--- src/rtl/tdiv_rest_param.sv ---
// Restoring divider, WIDTH-bit, signed or unsigned per operation.
// RISC-V M semantics for divide-by-zero and signed overflow.
module tdiv_rest_param #(
  parameter int WIDTH = 32,
  parameter int CW    = $clog2(WIDTH)
) (
  input  logic             clk,
  input  logic             rstLow,
  input  logic             start_in,
  input  logic             signed_in,
  input  logic [WIDTH-1:0] a_in,
  input  logic [WIDTH-1:0] b_in,
  output logic [WIDTH-1:0] q_out,
  output logic [WIDTH-1:0] r_out,
  output logic             busy,
  output logic             done,
  output logic             div0
);

  localparam logic [1:0] S_IDLE = 2'd0;
  localparam logic [1:0] S_PREP = 2'd1;
  localparam logic [1:0] S_LOOP = 2'd2;
  localparam logic [1:0] S_FIX  = 2'd3;

  logic [1:0]       r_state;
  logic [CW-1:0]    r_cnt;
  logic [WIDTH-1:0] r_q;
  logic [WIDTH-1:0] r_rem;
  logic [WIDTH-1:0] r_div;
  logic [WIDTH-1:0] r_a;
  logic             r_sgn;
  logic             r_sa;
  logic             r_sb;
  logic             r_b0;

  logic [WIDTH:0]   w_res;
  logic             w_neg;
  logic             w_b0;
  logic             w_last;
  logic [WIDTH-1:0] w_absa;
  logic [WIDTH-1:0] w_absb;

  // r_a and r_div hold the raw operands from the start cycle until PREP
  assign w_absa = (r_sgn & r_a[WIDTH-1]) ? -r_a : r_a;
  assign w_absb = (r_sgn & r_div[WIDTH-1]) ? -r_div : r_div;
  assign w_b0   = (r_div == '0);
  assign w_res  = {r_rem, r_q[WIDTH-1]} - {1'b0, r_div};
  assign w_neg  = w_res[WIDTH];
  assign w_last = (r_cnt == CW'(WIDTH - 1));
  assign busy   = (r_state != S_IDLE);

  always_ff @(posedge clk or negedge rstLow) begin
    if (!rstLow) begin
      r_state <= S_IDLE;
      r_cnt   <= '0;
      r_q     <= '0;
      r_rem   <= '0;
      r_div   <= '0;
      r_a     <= '0;
      r_sgn   <= 1'b0;
      r_sa    <= 1'b0;
      r_sb    <= 1'b0;
      r_b0    <= 1'b0;
      q_out   <= '0;
      r_out   <= '0;
      done    <= 1'b0;
      div0    <= 1'b0;
    end else begin
      done <= 1'b0;
      unique case (r_state)
        S_IDLE: begin
          if (start_in) begin
            r_a     <= a_in;
            r_div   <= b_in;
            r_sgn   <= signed_in;
            r_state <= S_PREP;
          end
        end
        S_PREP: begin
          r_sa    <= r_sgn & r_a[WIDTH-1];
          r_sb    <= r_sgn & r_div[WIDTH-1];
          r_b0    <= w_b0;
          r_q     <= w_absa;
          r_div   <= w_absb;
          r_rem   <= '0;
          r_cnt   <= '0;
          r_state <= w_b0 ? S_FIX : S_LOOP;
        end
        S_LOOP: begin
          if (!w_neg) begin
            r_rem <= w_res[WIDTH-1:0];
            r_q   <= {r_q[WIDTH-2:0], 1'b1};
          end else begin
            r_rem <= {r_rem[WIDTH-2:0], r_q[WIDTH-1]};
            r_q   <= {r_q[WIDTH-2:0], 1'b0};
          end
          r_cnt <= r_cnt + CW'(1);
          if (w_last) r_state <= S_FIX;
        end
        S_FIX: begin
          if (r_b0) begin
            q_out <= '1;
            r_out <= r_a;
            div0  <= 1'b1;
          end else begin
            q_out <= (r_sa ^ r_sb) ? -r_q : r_q;
            r_out <= r_sa ? -r_rem : r_rem;
            div0  <= 1'b0;
          end
          done    <= 1'b1;
          r_state <= S_IDLE;
        end
        default: r_state <= S_IDLE;
      endcase
    end
  end

endmodule

--- config.mk ---
export PLATFORM = ihp-sg13g2
export DESIGN_NAME = tdiv_rest_param
export DESIGN_NICKNAME = d
export VERILOG_FILES = /design/src/rtl/tdiv_rest_param.sv
export SDC_FILE = /design/constraint.sdc
export NUM_CORES = 1
export LEC_CHECK = 0
export BUFFER_PORTS_ARGS = -buffer_cell sg13g2_buf_2
export CORE_MARGIN = 24
export CORE_UTILIZATION = 24
export DETAILED_ROUTE_END_ITERATION = 10
export SLEW_MARGIN = 5
export SYNTH_ARGS = -nofsm -noshare
export SYNTH_HDL_FRONTEND = slang
export SYNTH_SLANG_ARGS = --single-unit
--- constraint.sdc ---
create_clock -name clk -period 2.6 [get_ports clk]
set_clock_uncertainty 0.2 [all_clocks]
set_input_delay 0 -clock clk [delete_from_list [all_inputs] [get_ports clk]]
set_output_delay 0 -clock clk [all_outputs]
set_load 0.02 [all_outputs]
==> results of run 1 <==
[power breakdown]
part | internal, W | total, W | switching [W]
logic | 0.00242 | 0.00593 | 0.00350
clock network | 0.00187 | 0.00283 | 0.000958
registers | 0.00593 | 0.00670 | 0.000765
total | 0.0102 | 0.0155 | 0.00523
[Yosys cell counts]
library cell / count
nor2b_2: 1
nor4_1: 7
and4_1: 5
nor2b_1: 33
xor2_1: 43
buf_8: 2
and3_1: 4
a22oi_1: 56
o21ai_1: 275
nand4_1: 10
buf_1: 150
buf_4: 7
mux2_1: 29
nand3_1: 62
a21o_1: 9
nand2_1: 140
nand3b_1: 6
nor3_1: 64
and2_1: 9
or3_1: 14
or2_1: 20
or4_1: 8
dfrbpq_1: 205
inv_1: 89
a21oi_1: 109
a221oi_1: 8
xnor2_1: 110
nand2b_1: 78
nor2_1: 95
nor4_2: 3
buf_2: 5
[per-stage QoR]
step | hold slack [ns] | util, % | total power (W) | setup TNS (ns)
global route | 0.0893 | 29.7 | 0.0164 | -8.58
CTS | 0.0844 | 29.6 | 0.0154 | -1.82
floorplan | -0.104 | - | 0.0105 | 0
detailed placement | -0.00715 | 26.5 | 0.0124 | -4.63
finish | 0.0841 | 29.7 | 0.0155 | -4.26
global placement | -0.00633 | 26.5 | 0.0123 | -0.162
[flip-flops by register name, indices dropped and copies added (netlist names), 2 cells and up]
name,flops
r_state,2
q_out,32
r_out,32
r_rem,32
r_a,32
r_q,32
r_div,32
r_cnt,5
[logic make-up (layout without fill, tap and decap cells)]
group | count (synthesis) | in the layout | synth area share, %
xor+xnor | 153 | 153 | 9.35
simple gates | 559 | 559 | 20.5
buf+inv | 253 | 637 | 7.44
compound gates | 457 | 457 | 18.2
flops | 205 | 205 | 42.3
mux | 29 | 29 | 2.22
[metal layers]
layer / global-route usage, % / vias up
Metal1: - / 6532
Metal5: 0 / -
Metal2: 12.8 / 5896
Metal4: 0.163 / 0
Metal3: 10.2 / 322
[final cells by class]
| cell class | count | share of cell area [%] |
|---|---|---|
| repair buffers | 514 | 16.1 |
| clock buffers | 34 | 5.25 |
| flip-flops and latches | 205 | 34.7 |
| inverters | 89 | 1.68 |
| multi-input cells | 1198 | 42.2 |
[worst paths after layout]
| path | from | to | slack [ns] | cells past startpoint |
|---|---|---|---|---|
| max | r_rem[3] | r_q[0] | -0.19 | 19 |
| min | r_out[6] | r_out[6] | 0.08 | 2 |
| max reg2reg | r_rem[3] | r_q[0] | -0.19 | 19 |
| min reg2reg | r_out[6] | r_out[6] | 0.08 | 2 |
| max in group asynchronous | rstLow | r_a[1] | 1.21 | 6 |
| min in group asynchronous | rstLow | r_out[17] | 0.16 | 2 |
[timing repair]
| action | in CTS | in global routing |
|---|---|---|
| resized for setup | 36 | 21 |
| endpoints found under the setup margin | 33 | 47 |
| hold endpoints to repair | 79 | 0 |
| hold buffers | 68 | 0 |
| setup buffers | 26 | 7 |
| pin swaps | 25 | 28 |
[worst max-delay path, delay by kind of cell, from the launching register on]
family | cells | cell delay, ns
buffers and inverters | 6 | 0.67
and+or+nand+nor | 5 | 0.71
AOI/OAI and AO/OA | 7 | 0.81
muxes | 1 | 0.10
DFF | 1 | 0.20
[placed cells by master, fill, tap and decap left out, drive strengths merged, types with 9 or more instances in the layout]
| cell type | n |
|---|---|
| a21oi | 109 |
| or3 | 14 |
| inv | 89 |
| xnor2 | 110 |
| nor2b | 34 |
| a22oi | 56 |
| o21ai | 275 |
| and2 | 9 |
| dfrbpq | 205 |
| nand3 | 62 |
| nand4 | 10 |
| nand2 | 140 |
| nor4 | 10 |
| nand2b | 78 |
| xor2 | 43 |
| nor3 | 64 |
| buf | 480 |
| mux2 | 29 |
| or2 | 20 |
| nor2 | 95 |
| dlygate4sd3 | 68 |
| a21o | 9 |
==> results.tsv, run 1 <==
stage	metric	value	unit
drt	metal3_length	29.6	mm
worst_setup_path	cp_cell_sequence	nand2b_1, a22oi_1, a221oi_1, buf_1, o21ai_1, o21ai_1, buf_2, and4_1, nor4_2, a221oi_1, buf_2, buf_2, o21ai_1, nand4_1, buf_4, or2_2, buf_2, a21oi_2, mux2_1	
die	io_pins	135	
die	die_x	363	um
outcome	status	complete, but fails checks	
sta	max_slew_margin	76.6	%
global_route	antenna_found_initial	0	
placed_design	gp_congestion	0.524	
die	initial_core_util	24.4	%
die	core_area	0.0975	mm2
clock_network	path_clk_slew	0.03	ns
die	core.rowCount	82	
worst_setup_path	cp_slowest_cell	dfrbpq_2	
clock_network	cts_buffers	31	
worst_setup_path	start_kind	flip-flop	
sta	drv_slew	0	
placed_design	placedCellCount	1914	
sta	fin_crit_sh	107	%
sta	postLayoutSetupSlackWorst	-0.186	ns
finish	finalNonFillerCells	2040	
synth	post_synth_inst_count	1656	
worst_setup_path	cpMostUsedCell	buf_2	
run	cap_violations	0	
finish	syn2layout_area_growth	21.9	%
power_and_ir_drop	pwr_density_cell	534	mW/mm2
sta	hold_violations	0	
global_route	globalRouteTotalUtil	5.74	%
finish	finish.instance_area	0.0289	mm2
die	die-area	0.131	mm2
synth	syn_area_per_cell	14.3	um2
synth	yosysTopAreaCellShare	42.3	%
synth	syn_nets	1724	
sta	drv_fanout	0	
synth	syn_area	0.0238	mm2
drt	drt_iter0_markers	709	
placed_design	numPortBuffers	134	
power_and_ir_drop	power.leakage	4440	nW
power_and_ir_drop	vdd_ir_drop_max	6.95	mV
drt	routed_wl	59.8	mm
synth	synth.area.top_cells	dfrbpq_1 42%, o21ai_1 11%, xnor2_1 6.7%	
finish	n_fill_cell	6506	
drt	final_antenna_net_count	0	
clock_network	cts_tree	built	
drt	dr.pass1.iters	5	
drt	wl_per_cell	29.3	um
drt	num_vias	12800	
min_path	min_path_type	flip-flop to flip-flop	
global_route	grt_max_degree	9	
finish	layout-drive-gt1-share	11.8	%
placed_design	post-dp-hpwl	48.8	mm
finish	fin_nets	2107	
finish	layout.area.seq	0.0101	mm2
global_route	grt_pass1_vias	12700	
worst_setup_path	worst-setup-path-type	flip-flop to flip-flop	
clock_network	cts.htree.levels	2	
sta	min_period	2.79	ns
placed_design	dp_slack	-0.202	ns
placed_design	placed_area	0.0258	mm2
global_route	overflow	0	
worst_setup_path	crit_fanout	8	
clock_network	clockBufferDepth	3	
worst_setup_path	critPathRequiredTime	2.54	ns
synth	synth-seq-cells	205	
worst_setup_path	cpPeakStageDelay	0.20	ns
clock_network	clock_latency	0.25	ns
drt	metal4_length	1.87	mm
die	taps	0	
drt	wl_metal2	28.3	mm
finish	num_antenna_cells	0	
sta	rsz0062_at_grt	true	
worst_setup_path	worst_ep_arrival_time	2.72	ns
sta	worstMarginPinSlew	0.588	ns
synth	synth_top_cell_by_area	dfrbpq_1	
synth	yosysWarningCount	1	
clock_network	ctsRootBufferMaster	buf_16	
die	dieHeight	363	um
finish	multiInputGateArea	0.0122	mm2
clock_network	cts_sinks	205	
synth	synth.yosys.seq_area_share	42.3	%
outcome	violations	setup timing	
drt	routed.top_layer	Metal4	
sta	setup_viol	32	
global_route	grt_pass1_wl	89.9	mm
drt	vias_per_cell	6.25	
worst_setup_path	endpoint_kind	flip-flop	
drt	route.detailed.drc	0	
synth	synth_cell_types	31	
sta	timing.fmax	0.359	GHz
Note: power is estimated with default switching activity, not from simulation.
==> run 2, diff against run 1 <==
--- a/config.mk
+++ b/config.mk
@@ -9,6 +9,7 @@
 export CORE_MARGIN = 24
 export CORE_UTILIZATION = 24
 export DETAILED_ROUTE_END_ITERATION = 10
+export MAX_ROUTING_LAYER = Metal4
 export SLEW_MARGIN = 5
 export SYNTH_ARGS = -nofsm -noshare
 export SYNTH_HDL_FRONTEND = slang
==> results.tsv, run 2 (synthesized netlist as in run 1, its figures left out) <==
stage	metric	value	unit
sta	worstMarginPinSlew	0.585	ns
worst_setup_path	r2r_end	r_rem[26]	
power_and_ir_drop	vdd_ir_drop_max	12.2	mV
worst_setup_path	critPathRequiredTime	2.53	ns
worst_setup_path	rrSetupSlack	-0.18	ns
placed_design	numPortBuffers	134	
worst_setup_path	worst_ep_arrival_time	2.71	ns
drt	route.detailed.drc	0	
worst_setup_path	worst-setup-path-type	flip-flop to flip-flop	
clock_network	ctsRootBufferMaster	buf_16	
power_and_ir_drop	finalPower	0.0155	W
clock_network	cts_sinks	205	
finish	n_fill_cell	6505	
global_route	grt_pass1_wl	90.1	mm
clock_network	clock_latency	0.25	ns
die	initial_core_util	24.4	%
min_path	hp-start	r_out[26]	
sta	hold_violations	0	
sta	setup_viol	32	
sta	fin_crit_sh	107	%
sta	postLayoutSetupSlackWorst	-0.182	ns
sta	drv_slew	0	
run	cap_violations	0	
sta	max_slew_margin	76.7	%
min_path	whs_path_depth	2	
drt	dr.pass1.iters	5	
die	taps	0	
die	io_pins	135	
die	die-area	0.131	mm2
sta	timing.fmax	0.359	GHz
die	core_area	0.0975	mm2
global_route	grt_max_degree	9	
worst_setup_path	crit_fanout	8	
global_route	globalRouteTotalUtil	7.91	%
outcome	status	complete, but fails checks	
drt	final_antenna_net_count	0	
finish	final_cell_mix	287 x buf_1, 275 x o21ai_1, 200 x dfrbpq_1, 153 x buf_2, 139 x nand2_1	
sta	min_period	2.78	ns
finish	final_common_cell	buf_1	
drt	wl_per_cell	29.3	um
global_route	overflow	0	
drt	num_vias	12700	
power_and_ir_drop	pwr_density_cell	533	mW/mm2
finish	multiInputGateArea	0.0122	mm2
drt	routed_wl	59.9	mm
global_route	grt_pass1_vias	12800	
die	dieHeight	363	um
worst_setup_path	r2r_start	r_rem[3]	
sta	tns	-3.77	ns
worst_setup_path	start_kind	flip-flop	
worst_setup_path	r2r_cells	18	
power_and_ir_drop	power.leakage	4440	nW
drt	drt_iter0_markers	680	
clock_network	path_clk_slew	0.03	ns
clock_network	cts_buffers	31	
clock_network	cts.htree.levels	2	
finish	layout.area.seq	0.0101	mm2
min_path	min_to	r_out[26]	
placed_design	post-dp-hpwl	48.8	mm
global_route	antenna_found_initial	0	
finish	num_antenna_cells	0	
finish	fin_nets	2108	
placed_design	gp_congestion	0.651	
sta	drv_fanout	0	
finish	syn2layout_area_growth	22.0	%
clock_network	clockBufferDepth	3	
min_path	min_path_type	flip-flop to flip-flop	
drt	vias_per_cell	6.24	
outcome	violations	setup timing	
sta	rsz0062_at_grt	true	
clock_network	cts_tree	built	
worst_setup_path	endpoint_kind	flip-flop	
finish	layout-drive-gt1-share	12.1	%
die	die_x	363	um
die	core.rowCount	82	
-- run 2: cell count changes in the layout (fill, tap and decap cells not counted), sizes merged --
cell and change:
buf +1
-- run 2: worst max-delay path, stage by stage (launching register included) --
cell	delay, ns
dfrbpq_2	0.20
nand2b_1	0.09
a22oi_1	0.10
a221oi_1	0.11
buf_1	0.10
o21ai_1	0.16
o21ai_1	0.15
buf_2	0.12
and4_1	0.10
nor4_2	0.14
a221oi_1	0.06
buf_2	0.12
buf_2	0.08
o21ai_1	0.13
nand4_1	0.18
buf_4	0.15
or2_2	0.21
or4_1	0.22
nand4_1	0.04
-- run 2: worst max-delay path by stage --
stage              from         to  slack [ns]  cells after the start
2_1_floorplan  r_div[0]  r_rem[17]        0.01                     18
3_3_place_gp     r_a[1]    r_q[31]       -0.05                     13
3_5_place_dp   r_rem[4]  r_rem[17]       -0.20                     14
4_1_cts        r_div[5]  r_rem[26]       -0.09                     15
5_1_grt        r_rem[3]  r_rem[26]       -0.29                     18
6_report       r_rem[3]  r_rem[26]       -0.18                     18
-- run 2: power by group --
group	internal, W	switching, W
clock network	0.00187	0.000956
registers	0.00593	0.000767
logic	0.00243	0.00350
-- run 2: cell type report --
| class | count | share of cell area, % |
|---|---|---|
| multi-input combinational | 1198 | 42.2 |
| sequential | 205 | 34.7 |
| timing repair buffer | 515 | 16.2 |
| clock buffer | 34 | 5.25 |
| inverter | 89 | 1.68 |
-- run 2: repair_timing --
item / 4_1_cts / 5_1_grt
resized for setup: 36 / 27
setup buffers: 26 / 8
pin swaps: 25 / 28
hold buffers: 68 / 0
setup endpoints to repair: 33 / 47
hold endpoints to repair: 79 / 0
-- run 2: per-stage QoR --
step | util, % | hold slack (ns) | worst slack (ns) | cell area (um2) | instances
floorplan | - | -0.104 | 0.0146 | 23800 | 1656
global placement | 26.5 | -0.00633 | -0.0524 | 25800 | 1914
detailed placement | 26.5 | -0.00715 | -0.202 | 25800 | 1914
CTS | 29.6 | 0.0844 | -0.0869 | 28800 | 2042
global route | 29.7 | 0.0893 | -0.294 | 29000 | 2041
finish | 29.7 | 0.0864 | -0.182 | 29000 | 2041
-- run 2: routing by layer --
metal / vias up / track usage (%) / routed length, um
Metal4: 0 / 0.182 / 2010
Metal1: 6533 / - / -
Metal5: - / - / 0
Metal2: 5882 / 12.8 / 28200
Metal3: 321 / 10.2 / 29600
==> run 3, diff against run 2 <==
--- a/config.mk
+++ b/config.mk
@@ -10,6 +10,7 @@
 export CORE_UTILIZATION = 24
 export DETAILED_ROUTE_END_ITERATION = 10
 export MAX_ROUTING_LAYER = Metal4
+export SETUP_SLACK_MARGIN = 0.5
 export SLEW_MARGIN = 5
 export SYNTH_ARGS = -nofsm -noshare
 export SYNTH_HDL_FRONTEND = slang
==> results.tsv, run 3 (synthesized netlist as in run 1, its figures left out) <==
stage	metric	value	unit
drt	dr.pass1.iters	5	
worst_setup_path	critPathRequiredTime	2.53	ns
drt	routed.top_layer	Metal4	
global_route	grt_pass1_wl	89.5	mm
run	cap_violations	0	
clock_network	cts_buffers	31	
die	die-area	0.131	mm2
worst_setup_path	cp_cell_sequence	nor2b_2, or2_1, a221oi_1, nor3_2, o21ai_1, and4_1, o21ai_1, a221oi_1, buf_2, or4_1, nand4_1, buf_4, or2_2, buf_2, a21oi_2, mux2_1	
power_and_ir_drop	pwr_density_cell	531	mW/mm2
sta	setup_viol	0	
worst_setup_path	worst-setup-path-type	flip-flop to flip-flop	
die	dieHeight	363	um
sta	fin_crit_sh	98.7	%
clock_network	cts_tree	built	
finish	final_cell_mix	303 x buf_1, 275 x o21ai_1, 185 x dfrbpq_1, 162 x buf_2, 133 x nand2_1	
finish	final_common_cell	buf_1	
placed_design	gp_congestion	0.647	
clock_network	path_clk_slew	0.03	ns
finish	layout-drive-gt1-share	16.8	%
drt	num_vias	12800	
drt	metal3_length	29.7	mm
sta	drv_fanout	0	
global_route	antenna_found_initial	0	
finish	fin_nets	2152	
placed_design	dp_slack	-0.0726	ns
worst_setup_path	worst_ep_arrival_time	2.50	ns
finish	n_fill_cell	6423	
drt	routed_wl	59.7	mm
sta	drv_slew	0	
die	taps	0	
drt	metal4_length	1.68	mm
global_route	grt_max_degree	9	
outcome	status	complete, no violations	
die	io_pins	135	
global_route	grt_pass1_vias	12900	
worst_setup_path	cp_slowest_cell	a221oi_1	
clock_network	clock_latency	0.25	ns
power_and_ir_drop	power.leakage	4400	nW
power_and_ir_drop	finalPower	0.0159	W
worst_setup_path	endpoint_kind	flip-flop	
clock_network	cts.htree.levels	2	
drt	wl_per_cell	28.6	um
worst_setup_path	cpPeakStageDelay	0.23	ns
drt	route.detailed.drc	0	
worst_setup_path	rrSetupSlack	0.03	ns
global_route	overflow	0	
finish	syn2layout_area_growth	26.0	%
sta	max_slew_margin	75.1	%
worst_setup_path	crit_fanout	8	
drt	final_antenna_net_count	0	
worst_setup_path	critPathTopFamily	simple AND/OR/NAND/NOR gates	
placed_design	post-dp-hpwl	47.6	mm
sta	hold_violations	0	
die	core.rowCount	82	
die	core_area	0.0975	mm2
clock_network	cts_sinks	205	
clock_network	ctsRootBufferMaster	buf_16	
global_route	globalRouteTotalUtil	7.81	%
worst_setup_path	path_buf_inv	3	
sta	timing.fmax	0.390	GHz
sta	min_period	2.57	ns
sta	worstMarginPinSlew	0.625	ns
drt	wl_metal2	28.3	mm
die	die_x	363	um
power_and_ir_drop	vdd_ir_drop_max	13.2	mV
placed_design	numPortBuffers	134	
die	initial_core_util	24.4	%
drt	vias_per_cell	6.15	
clock_network	clockBufferDepth	3	
sta	postLayoutSetupSlackWorst	0.0333	ns
min_path	min_path_type	flip-flop to flip-flop	
worst_setup_path	start_kind	flip-flop	
sta	rsz0062_at_grt	true	
drt	drt_iter0_markers	717	
-- run 3: worst paths after layout --
path,startpoint,end,depth (start not counted)
worst max-delay path,r_rem[16],r_q[0],16
worst min-delay path,r_out[31],r_out[31],2
worst max register to register,r_rem[16],r_q[0],16
worst min register to register,r_out[31],r_out[31],2
max in group asynchronous,rstLow,r_a[7],5
min in group asynchronous,rstLow,r_div[17],3
-- run 3: metrics by stage --
stage | instance area (um2) | std cells | setup TNS, ns | util [%] | hold slack, ns
3_3_place_gp | 25900 | 1891 | -0.0121 | 26.5 | -0.0284
5_1_grt | 29900 | 2085 | -2.22 | 30.7 | 0.0883
2_1_floorplan | 24000 | 1656 | 0 | - | -0.104
6_report | 29900 | 2086 | 0 | 30.7 | 0.0845
4_1_cts | 29200 | 2050 | 0 | 30.0 | 0.0847
3_5_place_dp | 25900 | 1892 | -0.527 | 26.6 | -0.0313
-- run 3: metal layers --
metal,up-vias,GRT usage (%)
Metal1,6606,-
Metal2,5873,12.5
Metal3,341,10.2
Metal4,0,0.0669
Metal5,-,-
-- run 3: area by class of cell --
class                   instances  area (um2)  share of cell area [%]
diodes                          1        5.44                  0.0182
clock buffers                  34        1520                    5.08
inverters                      89         490                    1.64
multi-input cells            1198       12500                    41.8
flip-flops and latches        205       10100                    33.7
repair buffers                559        5320                    17.8
-- run 3: worst reg2reg max path, delay by kind of cell (launching register included) --
family / cells / stage delay, ns
muxes: 1 / 0.10
AOI/OAI and AO/OA: 5 / 0.68
DFF: 1 / 0.19
and+or+nand+nor: 7 / 0.91
buffers and inverters: 3 / 0.37
-- run 3: timing repair --
action                                 4_1_cts  5_1_grt
setup endpoints to repair                   74       91
pin swaps                                   46       33
gates resized for setup                     67       89
hold buffers                                67        0
endpoints found under the hold margin       70        0
setup buffers                               57       35
-- run 3: power breakdown --
group	internal, W	switching, W	total (W)
logic	0.00266	0.00359	0.00626
registers	0.00595	0.000832	0.00678
clock network	0.00187	0.000975	0.00285
